===== src/rtl/encoder_8_to_3_serial_pkg.sv =====
// Shared types, widths and helpers for the serial 8-to-3 encoder.
package encoder_8_to_3_serial_pkg;

    localparam int VEC_W = 8;
    localparam int IDX_W = 3;
    localparam int CNT_W = 4;

    typedef enum logic {
        IDLE = 1'b0,
        EMIT = 1'b1
    } state_t;

    function automatic logic [CNT_W-1:0] popcount8(input logic [VEC_W-1:0] v);
        logic [CNT_W-1:0] cnt;
        cnt = '0;
        for (int i = 0; i < VEC_W; i++) begin
            cnt = cnt + {{(CNT_W-1){1'b0}}, v[i]};
        end
        return cnt;
    endfunction

endpackage


===== src/rtl/encoder_8_to_3_serial_prio_enc_8.sv =====
// Fixed 8-way priority encoder: selects the lowest (or highest) set bit and
// reports its index, a one-hot mask of it, and whether at most one bit is set.
module prio_enc_8
    import encoder_8_to_3_serial_pkg::*;
#(
    parameter int MSB_FIRST = 0
) (
    input  logic [VEC_W-1:0] vec,
    output logic [IDX_W-1:0] idx,
    output logic [VEC_W-1:0] onehot_mask,
    output logic             at_most_one
);

    logic [VEC_W-1:0] scan_vec;
    logic [VEC_W-1:0] scan_mask;
    logic [IDX_W-1:0] scan_idx;

    // Highest-first is handled by bit-reversing around a lowest-set-bit isolator.
    genvar gi;
    generate
        for (gi = 0; gi < VEC_W; gi++) begin : g_scan
            if (MSB_FIRST != 0) begin : g_flip
                assign scan_vec[gi]    = vec[VEC_W-1-gi];
                assign onehot_mask[gi] = scan_mask[VEC_W-1-gi];
            end else begin : g_keep
                assign scan_vec[gi]    = vec[gi];
                assign onehot_mask[gi] = scan_mask[gi];
            end
        end
    endgenerate

    assign scan_mask   = scan_vec & (~scan_vec + 8'd1);
    assign scan_idx[0] = |(scan_mask & 8'hAA);
    assign scan_idx[1] = |(scan_mask & 8'hCC);
    assign scan_idx[2] = |(scan_mask & 8'hF0);

    always_comb begin
        idx = scan_idx;
        if (vec == '0) begin
            idx = '0;
        end else if (MSB_FIRST != 0) begin
            idx = 3'd7 - scan_idx;
        end
    end

    assign at_most_one = ((vec & (vec - 8'd1)) == 8'd0);

endmodule


===== src/rtl/encoder_8_to_3_serial.sv =====
// Serialises the set bits of an 8-bit request vector into one 3-bit index
// per output beat, with valid/ready handshakes on both sides.
module encoder_8_to_3_serial
    import encoder_8_to_3_serial_pkg::*;
#(
    parameter int MSB_FIRST = 0
) (
    input  logic             clk,
    input  logic             rst,
    input  logic             in_valid,
    output logic             in_ready,
    input  logic [VEC_W-1:0] X,
    output logic             out_valid,
    input  logic             out_ready,
    output logic [IDX_W-1:0] Y,
    output logic             out_last,
    output logic             out_none,
    output logic             out_multi,
    output logic [CNT_W-1:0] out_count
);

    state_t           state_q, state_d;
    logic [VEC_W-1:0] pend_q, pend_d;
    logic             multi_q, multi_d;
    logic [CNT_W-1:0] count_q, count_d;

    logic [IDX_W-1:0] sel_idx;
    logic [VEC_W-1:0] sel_mask;
    logic             sel_last;
    logic [CNT_W-1:0] x_count;

    prio_enc_8 #(
        .MSB_FIRST (MSB_FIRST)
    ) u_prio (
        .vec         (pend_q),
        .idx         (sel_idx),
        .onehot_mask (sel_mask),
        .at_most_one (sel_last)
    );

    assign x_count = popcount8(X);

    always_ff @(posedge clk or posedge rst) begin
        if (rst) begin
            state_q <= IDLE;
            pend_q  <= '0;
            multi_q <= 1'b0;
            count_q <= '0;
        end else begin
            state_q <= state_d;
            pend_q  <= pend_d;
            multi_q <= multi_d;
            count_q <= count_d;
        end
    end

    always_comb begin
        state_d = state_q;
        pend_d  = pend_q;
        multi_d = multi_q;
        count_d = count_q;
        case (state_q)
            IDLE: begin
                if (in_valid) begin
                    pend_d  = X;
                    count_d = x_count;
                    multi_d = (x_count > 4'd1);
                    state_d = EMIT;
                end
            end
            EMIT: begin
                if (out_ready) begin
                    pend_d = pend_q & ~sel_mask;
                    if (sel_last) begin
                        state_d = IDLE;
                    end
                end
            end
            default: state_d = IDLE;
        endcase
    end

    // Outputs depend only on registered state, so out_ready never reaches in_ready.
    always_comb begin
        in_ready  = (state_q == IDLE);
        out_valid = (state_q == EMIT);
        Y         = '0;
        out_last  = 1'b0;
        out_none  = 1'b0;
        out_multi = 1'b0;
        out_count = '0;
        if (state_q == EMIT) begin
            Y         = sel_idx;
            out_last  = sel_last;
            out_none  = (pend_q == '0);
            out_multi = multi_q;
            out_count = count_q;
        end
    end

endmodule

===== config.mk =====
export PLATFORM = ihp-sg13g2
export DESIGN_NAME = encoder_8_to_3_serial
export DESIGN_NICKNAME = d
export VERILOG_FILES = /design/src/rtl/encoder_8_to_3_serial_pkg.sv /design/src/rtl/encoder_8_to_3_serial_prio_enc_8.sv /design/src/rtl/encoder_8_to_3_serial.sv
export SDC_FILE = /design/constraint.sdc
export NUM_CORES = 1
export LEC_CHECK = 0
export BUFFER_PORTS_ARGS = -buffer_cell sg13g2_buf_4
export CORE_UTILIZATION = 44
export DETAILED_ROUTE_END_ITERATION = 10
export PLACE_DENSITY = 0.65
export SLEW_MARGIN = 20
export SYNTH_ARGS = -nofsm -noshare
export SYNTH_HDL_FRONTEND = slang
export SYNTH_SLANG_ARGS = --single-unit

===== constraint.sdc =====
create_clock -name clk -period 1.75 [get_ports clk]
set_clock_uncertainty 0.1 [all_clocks]
set_input_delay 0 -clock clk [delete_from_list [all_inputs] [get_ports clk]]
set_output_delay 0 -clock clk [all_outputs]
set_load 0.01 [all_outputs]

==> flow_metrics.tcl, run 1 <==
set metrics [dict create \
    status "finished clean" \
    power.leakage_nw 122 \
    avgSynthCellArea_um2 13.0 \
    ys_seq_area_share_pct 33.3 \
    coreArea_mm2 0.00435 \
    io_buffers 23 \
    slew_headroom_pct 89.4 \
    nWellTaps 0 \
    grt_max_degree 9 \
    drv_fanout 0 \
    cts_buffer_depth 2 \
    yosys.area.top_type "dfrbpq_1" \
    critical_path_class "in2reg" \
    cts_tree "done" \
    maxSlewViolCount 0 \
    synthMuxAreaShare_pct 0 \
    placementRows 17 \
    hpwlAfterDp_mm 3.31 \
    fp.dieH_um 103 \
    peakVddDrop_mv 2.73 \
    layout.nets 213 \
    start_util_pct 47.3 \
    die_w_um 103 \
    holdPathStages 5 \
    routed_wl_mm 4.28 \
    grt_use_total_pct 5.83 \
    grt_pass1_wl_mm 7.24 \
    rsz0062_at_grt "false" \
    worst-endpoint-arrival_ps 1490 \
    wl_per_cell_um 21.5 \
    cp-end-kind "register" \
    hp-class "in2reg" \
    clkLatencyLatePin_ps 180 \
    h-tree-depth 1 \
    syn_inst 158 \
    synth.distinct_cells 24 \
    synth_comb_area_leader "simple AND/OR/NAND/NOR gates" \
    clk_pin_slew_ps 80 \
    area_delta_synth_final_pct 24.9 \
    maxCapViolCount 0 \
    ant_nets 0 \
    grt_pass1_vias 1246 \
    viasPerCell 6.22 \
    synthTopCellsByArea "dfrbpq_1, o21ai_1, a21oi_1" \
    yosys.area.top_type_share_pct 33.3 \
    startpoint_type "primary input" \
    cp.required_ps 1710 \
    drtIter0Drc 98 \
    finalInstanceArea_mm2 0.00257 \
    die_area_mm2 0.0107 \
    synth-simple-area-share_pct 30.7 \
    holdWs_ps 15.7 \
    synth_area_mm2 0.00206 \
    ys_warn_count 1 \
    min_period_ps 1530 \
    diodes 0 \
    drc 0 \
    place_area_mm2 0.00239 \
    cts_resized 0 \
    clock-sinks 14 \
    synth_compound_area_share_pct 23.5 \
    antenna_found_initial 0 \
    gp_congestion 0.471 \
    cp_max_fo 7 \
    dr.pass1.iters 4 \
    p_per_area_mw_per_mm2 617 \
    vias 1237 \
    period_share_pct 87.2 \
    grt-ovfl-total 0 \
    hold_viol_final 0 \
    finalSetupViolations 0 \
    timing.setup.tns_ps 0 \
    synth_xor_xnor_area_share_pct 5.64 \
    pin_count 24 \
    max_freq_mhz 655 \
    ys_seq_elements 14 \
    cts_buffers 3 \
    clock-root-buffer "buf_2" \
    ff2ff_path_depth 7 \
    finalPower_mw 1.58 \
    drive_above_1_share_pct 14.1 \
    synth_nets 170 \
    tightest_slew_ps 267 \
]
[metal layers]
layer | share of wire (%) | routed length, um | global-route usage, % | vias up
Metal5 | 0 | 0 | 0 | -
Metal4 | 4.3 | 185 | 0.274 | 0
Metal3 | 44 | 1860 | 8.32 | 33
Metal2 | 52 | 2230 | 15.8 | 559
Metal1 | - | - | - | 645
[path summary, 6_finish.rpt]
| path | to | slack, ps | start |
|---|---|---|---|
| setup reg to reg | out_valid | 370 | pend_q[1] |
| setup / recovery | count_q[3] | 220 | X[5] |
| min in group asynchronous | count_q[0] | 60 | rst |
| hold / removal | count_q[2] | 20 | X[2] |
| max in group asynchronous | pend_q[4] | 1200 | rst |
| hold reg to reg | count_q[1] | 190 | count_q[1] |
[layout by cell type (no fill, tap or decap), drive strengths merged]
cell | netlist | layout
a21o | 6 | 6
a21oi | 15 | 15
a221oi | 2 | 2
a22oi | 9 | 9
and2 | 7 | 7
and3 | 1 | 1
and4 | 3 | 3
buf | 5 | 38
dfrbpq | 14 | 14
dlygate4sd3 | 0 | 8
inv | 13 | 13
nand2 | 11 | 11
nand2b | 5 | 5
nand3 | 6 | 6
nand4 | 3 | 3
nor2 | 14 | 14
nor2b | 7 | 7
nor3 | 2 | 2
nor4 | 2 | 2
o21ai | 16 | 16
or2 | 6 | 6
or3 | 3 | 3
xnor2 | 8 | 8
[flip-flops by register name, summed over array words and instances, names as in the netlist]
signal	cells
pend_q	8
count_q	4
multi_q	1
out_valid	1
[layout make-up]
type,count,area [um2]
Clock buffer,3,27.2
Fill cell,265,1780
Inverter,13,70.8
Multi-Input combinational cell,126,1230
Sequential cell,14,686
Timing Repair Buffer,43,553
[cell usage after synthesis]
| cell type | instances |
|---|---|
| o21ai_1 | 16 |
| a21oi_1 | 15 |
| dfrbpq_1 | 14 |
| nor2_1 | 14 |
| inv_1 | 13 |
| nand2_1 | 11 |
| a22oi_1 | 9 |
| xnor2_1 | 8 |
| and2_1 | 7 |
| nor2b_1 | 7 |
| a21o_1 | 6 |
| nand3_1 | 6 |
| or2_1 | 6 |
| nand2b_1 | 5 |
| and4_1 | 3 |
| buf_1 | 3 |
| nand4_1 | 3 |
| a221oi_1 | 2 |
| buf_8 | 2 |
| nor3_1 | 2 |
| nor4_1 | 2 |
| or3_1 | 2 |
| and3_1 | 1 |
| or3_2 | 1 |
[cell families after synthesis]
logic type | Yosys count
and+or+nand+nor | 70
AOI/OAI and AO/OA | 48
buffers and inverters | 18
DFF | 14
xor gates and xnor gates | 8
[per-stage QoR]
step / instances / utilization [%] / worst slack, ps
floorplan: 158 / - / 397
global placement: 185 / 54.9 / 398
detailed placement: 185 / 54.9 / 341
CTS: 196 / 58.5 / 162
global route: 199 / 59.1 / 112
finish: 199 / 59.1 / 224
[critical path: stages]
cell and delay (ps):
dlygate4sd3_1 350, buf_4 110, a21o_1 120, a21oi_1 80
a221oi_1 240, nand2_1 200, or3_2 220, nand3_1 60
a21o_1 110
[repair_timing]
action	4_1_cts	5_1_grt
hold buffers	8	0
hold endpoints to repair	7	0
setup buffers	0	3
endpoints found under the setup margin	0	1
[where the power goes]
group	total, mW	internal (mW)	switching, mW
logic	0.804	0.401	0.403
registers	0.678	0.605	0.0737
clock network	0.103	0.0348	0.0682
Power figures use the tool's default switching activity.
==> run 2: changes to the inputs <==
==> constraint.sdc (replaced) <==
create_clock -name clk -period 1.75 [get_ports clk]
set_clock_uncertainty 0.1 [all_clocks]
set_input_delay 0 -clock clk [delete_from_list [all_inputs] [get_ports clk]]
set_output_delay 0 -clock clk [all_outputs]
set_load 0.1 [all_outputs]
==> flow_metrics.tcl, run 2 (synthesis gave the netlist of run 1 again) <==
set metrics [dict create \
    status "finished clean" \
    critical_path_class "in2reg" \
    hold_viol_final 0 \
    start_util_pct 47.3 \
    final_cell_mix "buf_4, o21ai_1, a21oi_1, dfrbpq_1, nor2_1" \
    finalPower_mw 2.14 \
    grt_pass1_vias 1244 \
    grt-ovfl-total 0 \
    drv_fanout 0 \
    largest_reg_flops 8 \
    pin_count 24 \
    top_regs "pend_q (8), count_q (4)" \
    layout.nets 214 \
    diodes 0 \
    period_share_pct 89.9 \
    max_freq_mhz 636 \
    fp.dieH_um 103 \
    grt_pass1_wl_mm 7.06 \
    finalSetupViolations 0 \
    drive_above_1_share_pct 15.5 \
    path_common_cell "a21o_1" \
    maxCapViolCount 0 \
    final_common_cell "buf_4" \
    routed_wl_mm 4.26 \
    die_area_mm2 0.0107 \
    peakVddDrop_mv 4.03 \
    clock-sinks 14 \
    grt_use_total_pct 5.76 \
    min_period_ps 1570 \
    grt_max_degree 9 \
    placementRows 17 \
    area_delta_synth_final_pct 25.7 \
    cts_buffers 3 \
    vias 1249 \
    viasPerCell 6.25 \
    h-tree-depth 1 \
    nWellTaps 0 \
    slew_headroom_pct 88.6 \
    cts_buffer_depth 2 \
    ant_nets 0 \
    io_buffers 23 \
    startpoint_type "primary input" \
    r2r_setup_slack_ps 430 \
    cp-end-kind "register" \
    cts_tree "done" \
    fill_cells 245 \
    antenna_found_initial 0 \
    crit_chain "dlygate4sd3_1 > buf_4 > a21o_1 > a21oi_1 > a221oi_1 > nand2_1 > or3_2 > nand3_1 > a21o_1" \
    cpMaxStageDelayCell "dlygate4sd3_1" \
    clk_pin_slew_ps 80 \
    cp_max_fo 7 \
    gp_congestion 0.470 \
    clkLatencyLatePin_ps 180 \
    clock-root-buffer "buf_2" \
    timing.setup.tns_ps 0 \
    hpwlAfterDp_mm 3.37 \
    dr.pass1.iters 4 \
    maxSlewViolCount 0 \
    drc 0 \
    tightest_slew_ps 285 \
    rsz0062_at_grt "false" \
    coreArea_mm2 0.00435 \
    power.leakage_nw 126 \
    drtIter0Drc 66 \
    cpPeakStageDelay_ps 350 \
    cts_resized 0 \
    cp.required_ps 1720 \
    top_register "pend_q" \
    worst-endpoint-arrival_ps 1540 \
    wl_per_cell_um 21.3 \
    die_w_um 103 \
    p_per_area_mw_per_mm2 828 \
    hp-class "in2async" \
]
-- run 2: metal layers --
layer | share of wire, % | wire, um | track usage [%] | up-vias
Metal4 | 3.1 | 132 | 0 | 0
Metal1 | - | - | - | 651
Metal3 | 45 | 1920 | 8.93 | 27
Metal5 | 0 | 0 | 0 | -
Metal2 | 52 | 2210 | 14.9 | 571
-- run 2: where the power goes --
part	switching, mW	total (mW)	internal [mW]
combinational	0.934	1.35	0.421
sequential	0.0792	0.684	0.605
clock	0.0676	0.102	0.0348
total	1.08	2.14	1.06
-- run 2: area by class of cell --
class | count | area [um2] | area share [%]
sequential | 14 | 686 | 26.5
multi-input combinational | 126 | 1240 | 48.0
inverter | 13 | 72.6 | 2.81
timing repair buffer | 44 | 561 | 21.7
clock buffer | 3 | 27.2 | 1.05
-- run 2: path summary, 6_finish.rpt --
| check | from | end | depth (start not counted) |
|---|---|---|---|
| max reg2reg | pend_q[1] | pend_q[6] | 7 |
| min | rst | count_q[0] | 2 |
| max | X[5] | count_q[3] | 9 |
| min in group clk | X[4] | pend_q[4] | 4 |
| max in group asynchronous | rst | pend_q[4] | 3 |
| min reg2reg | multi_q | multi_q | 2 |
-- run 2: critical path: cells and delay by family --
family | cells | cell delay (ps)
AOI/OAI and AO/OA | 4 | 570
and+or+nand+nor | 3 | 510
buffers and inverters | 2 | 460
-- run 2: stage by stage --
step	setup WS (ps)	cells	hold WS, ps	util [%]	instance area (um2)
after floorplan	92.9	158	-25.1	-	2070
after global placement	386	185	90.5	55.2	2400
after detailed placement	304	185	86.7	55.2	2400
after CTS	123	196	66.7	58.8	2560
after global routing	105	200	79.3	59.5	2590
final	177	200	65.0	59.5	2590
-- run 2: what timing repair did --
item | 4_1_cts | 5_1_grt
endpoints found under the hold margin | 7 | 0
endpoints found under the setup margin | 0 | 1
setup buffers | 0 | 4
hold buffers | 8 | 0
==> run 3: changes to the inputs <==
--- a/config.mk
+++ b/config.mk
@@ -12,4 +12,5 @@
 export SLEW_MARGIN = 20
 export SYNTH_ARGS = -nofsm -noshare
 export SYNTH_HDL_FRONTEND = slang
+export SYNTH_HIERARCHICAL = 1
 export SYNTH_SLANG_ARGS = --single-unit
==> flow_metrics.tcl, run 3 <==
set metrics [dict create \
    status "finished clean" \
    critPathBufInv 2 \
    nWellTaps 0 \
    cts_tree "done" \
    final_common_cell "buf_4" \
    grt_pass1_vias 1248 \
    hpwlAfterDp_mm 3.55 \
    grt-ovfl-total 0 \
    fill_cells 293 \
    peakVddDrop_mv 4.25 \
    clock-root-buffer "buf_4" \
    multi_input_area_mm2 0.00135 \
    p_clk_share_pct 5.7 \
    p_per_area_mw_per_mm2 835 \
    grtUsagemetal4_pct 0 \
    hp-class "in2reg" \
    synth_most_common_cell "a21oi_1" \
    worstHoldStart "in_valid" \
    pin_count 24 \
    maxSlewViolCount 0 \
    synth_area_mm2 0.00217 \
    ant_nets 0 \
    slew_headroom_pct 86.6 \
    startpoint_type "primary input" \
    holdPathStages 3 \
    clkLatencyLatePin_ps 170 \
    cts_setup_buffers 0 \
    crit_chain "dlygate4sd3_1 > buf_4 > xnor2_1 > xnor2_1 > xnor2_1 > o21ai_1 > a21o_1 > a221oi_1" \
    dr.pass1.iters 4 \
    start_util_pct 45.8 \
    top_usage_layer "Metal2" \
    finalInstanceArea_mm2 0.00270 \
    worst-endpoint-arrival_ps 1470 \
    critical_path_class "in2reg" \
    layout.nets 217 \
    antenna_found_initial 0 \
    ys_warn_count 4 \
    grt_use_total_pct 6.29 \
    cp.required_ps 1690 \
    netlist_top_cells_count "a21oi_1, dfrbpq_1, inv_1, or2_1, nor2_1" \
    ff2ff_path_depth 7 \
    drtIter0Drc 78 \
    vias 1324 \
    period_share_pct 87.4 \
    synth.distinct_cells 31 \
    place_area_mm2 0.00251 \
    synthTopCellsByArea "dfrbpq_1, a21oi_1, or2_1" \
    yosys.area.top_type_share_pct 31.6 \
    routed_wl_mm 4.70 \
    cp_max_fo 6 \
    max_freq_mhz 654 \
    synth_nets 179 \
    largest_reg_flops 8 \
    seqPwrFrac_pct 32.3 \
    avgSynthCellArea_um2 13.0 \
    clk_pin_slew_ps 50 \
    internal_power_mw 1.15 \
    cts_buffer_depth 2 \
    die_area_mm2 0.0111 \
    top_register "pend_q" \
    final_cell_mix "buf_4, a21oi_1, or2_1, dfrbpq_1, inv_1" \
    fp.dieH_um 105 \
    drc 0 \
    grt_pass1_wl_mm 7.88 \
    holdWs_ps 46.3 \
    wl_per_cell_um 23.2 \
    ys_seq_area_share_pct 31.6 \
    tightest_slew_ps 336 \
    timing.setup.tns_ps 0 \
    min_period_ps 1530 \
    gp_congestion 0.496 \
    power.leakage_nw 138 \
    h-tree-depth 1 \
    seq_area_um2 686 \
    finalPower_mw 2.25 \
    maxCapViolCount 0 \
    rr_endpoint "pend_q[7]" \
    ctsHoldBuffers 9 \
    reg2reg_from "pend_q[4]" \
    drive_above_1_share_pct 16.7 \
    coreArea_mm2 0.00474 \
    viasPerCell 6.52 \
    metal3_usage_pct 8.21 \
    die_w_um 105 \
    diodes 0 \
    path_common_cell "xnor2_1" \
    hold_viol_final 0 \
    cpPeakStageDelay_ps 360 \
    cpMaxStageDelayCell "dlygate4sd3_1" \
    drv_fanout 0 \
    syn_inst 167 \
    critPathLaunch "X[1]" \
    r2r_setup_slack_ps 460 \
    cts_buffers 3 \
    power_switching_mw 1.10 \
    ys_seq_elements 14 \
    yosys.area.top_type "dfrbpq_1" \
    min_to "out_valid" \
    io_buffers 23 \
    grtUsagemetal2_pct 18.3 \
    finalSetupViolations 0 \
    critical_path.top_delay_family "XOR/XNOR gates" \
    rsz0062_at_grt "false" \
    area_delta_synth_final_pct 24.5 \
    grt_max_degree 9 \
    cp-end-kind "register" \
    clock-sinks 14 \
    ys.flop_type "dfrbpq_1" \
    cts_resized 0 \
    top_regs "pend_q (8), count_q (4)" \
    placementRows 18 \
    swShare_pct 49.0 \
    combinationalPowerShare_pct 62.0 \
]
## run 3: cell types whose count changed after synthesis, sizes merged, moves of 3 or more
cell | previous run | this run
mux2 | 0 | 4
nand2b | 5 | 2
nand3 | 6 | 3
nor2b | 7 | 4
nor3 | 2 | 6
nor4 | 2 | 7
o21ai | 16 | 7
or2 | 6 | 15
## run 3: layout make-up
| cell class | count | area share [%] |
|---|---|---|
| Clock buffer | 3 | 1.61 |
| Multi-Input combinational cell | 132 | 50.1 |
| Inverter | 14 | 2.89 |
| Timing Repair Buffer | 40 | 20.0 |
| Sequential cell | 14 | 25.4 |
## run 3: worst reg2reg max path: cells and delay by family (launching register included)
kind / cells / stage delay (ps)
compound gates: 2 / 150
flops: 1 / 240
simple gates: 4 / 630
buf+inv: 1 / 50
## run 3: metrics by stage
step                std cells  utilization (%)  setup WS, ps
global route              203             57.0           170
floorplan                 167                -           148
CTS                       203             57.0           245
global placement          191             53.0           507
detailed placement        191             53.0           439
finish                    203             57.0           220
## run 3: kinds of logic after synthesis
kind of cell           synth area share (%)
XOR/XNOR                               5.36
flip-flops                             31.6
buffers and inverters                  6.61
multiplexers                           3.52
AO/OA/AOI/OAI                          17.8
AND/OR/NAND/NOR                        35.1
## run 3: how the worst max path moves through the flow
stage               slack, ps          to  cells past startpoint
detailed placement        440  count_q[2]                      7
global route              170  count_q[2]                      8
floorplan                 150    out_none                      3
global placement          510  count_q[2]                      7
CTS                       240  count_q[2]                      8
finish                    220  count_q[2]                      8
## run 3: layer usage
metal	part of all wire [%]	vias to the layer above	wire length, um
Metal2	54	593	2550
Metal4	5.4	0	256
Metal1	-	670	-
Metal5	0	-	0
Metal3	40	61	1900
## run 3: power groups by stage
stage	Combinational (mW)	Clock [mW]	Sequential, mW
floorplan	1.04	0	0.735
global placement	1.37	0	0.732
detailed placement	1.38	0	0.734
CTS	1.40	0.131	0.728
global route	1.50	0.142	0.751
finish	1.40	0.129	0.729
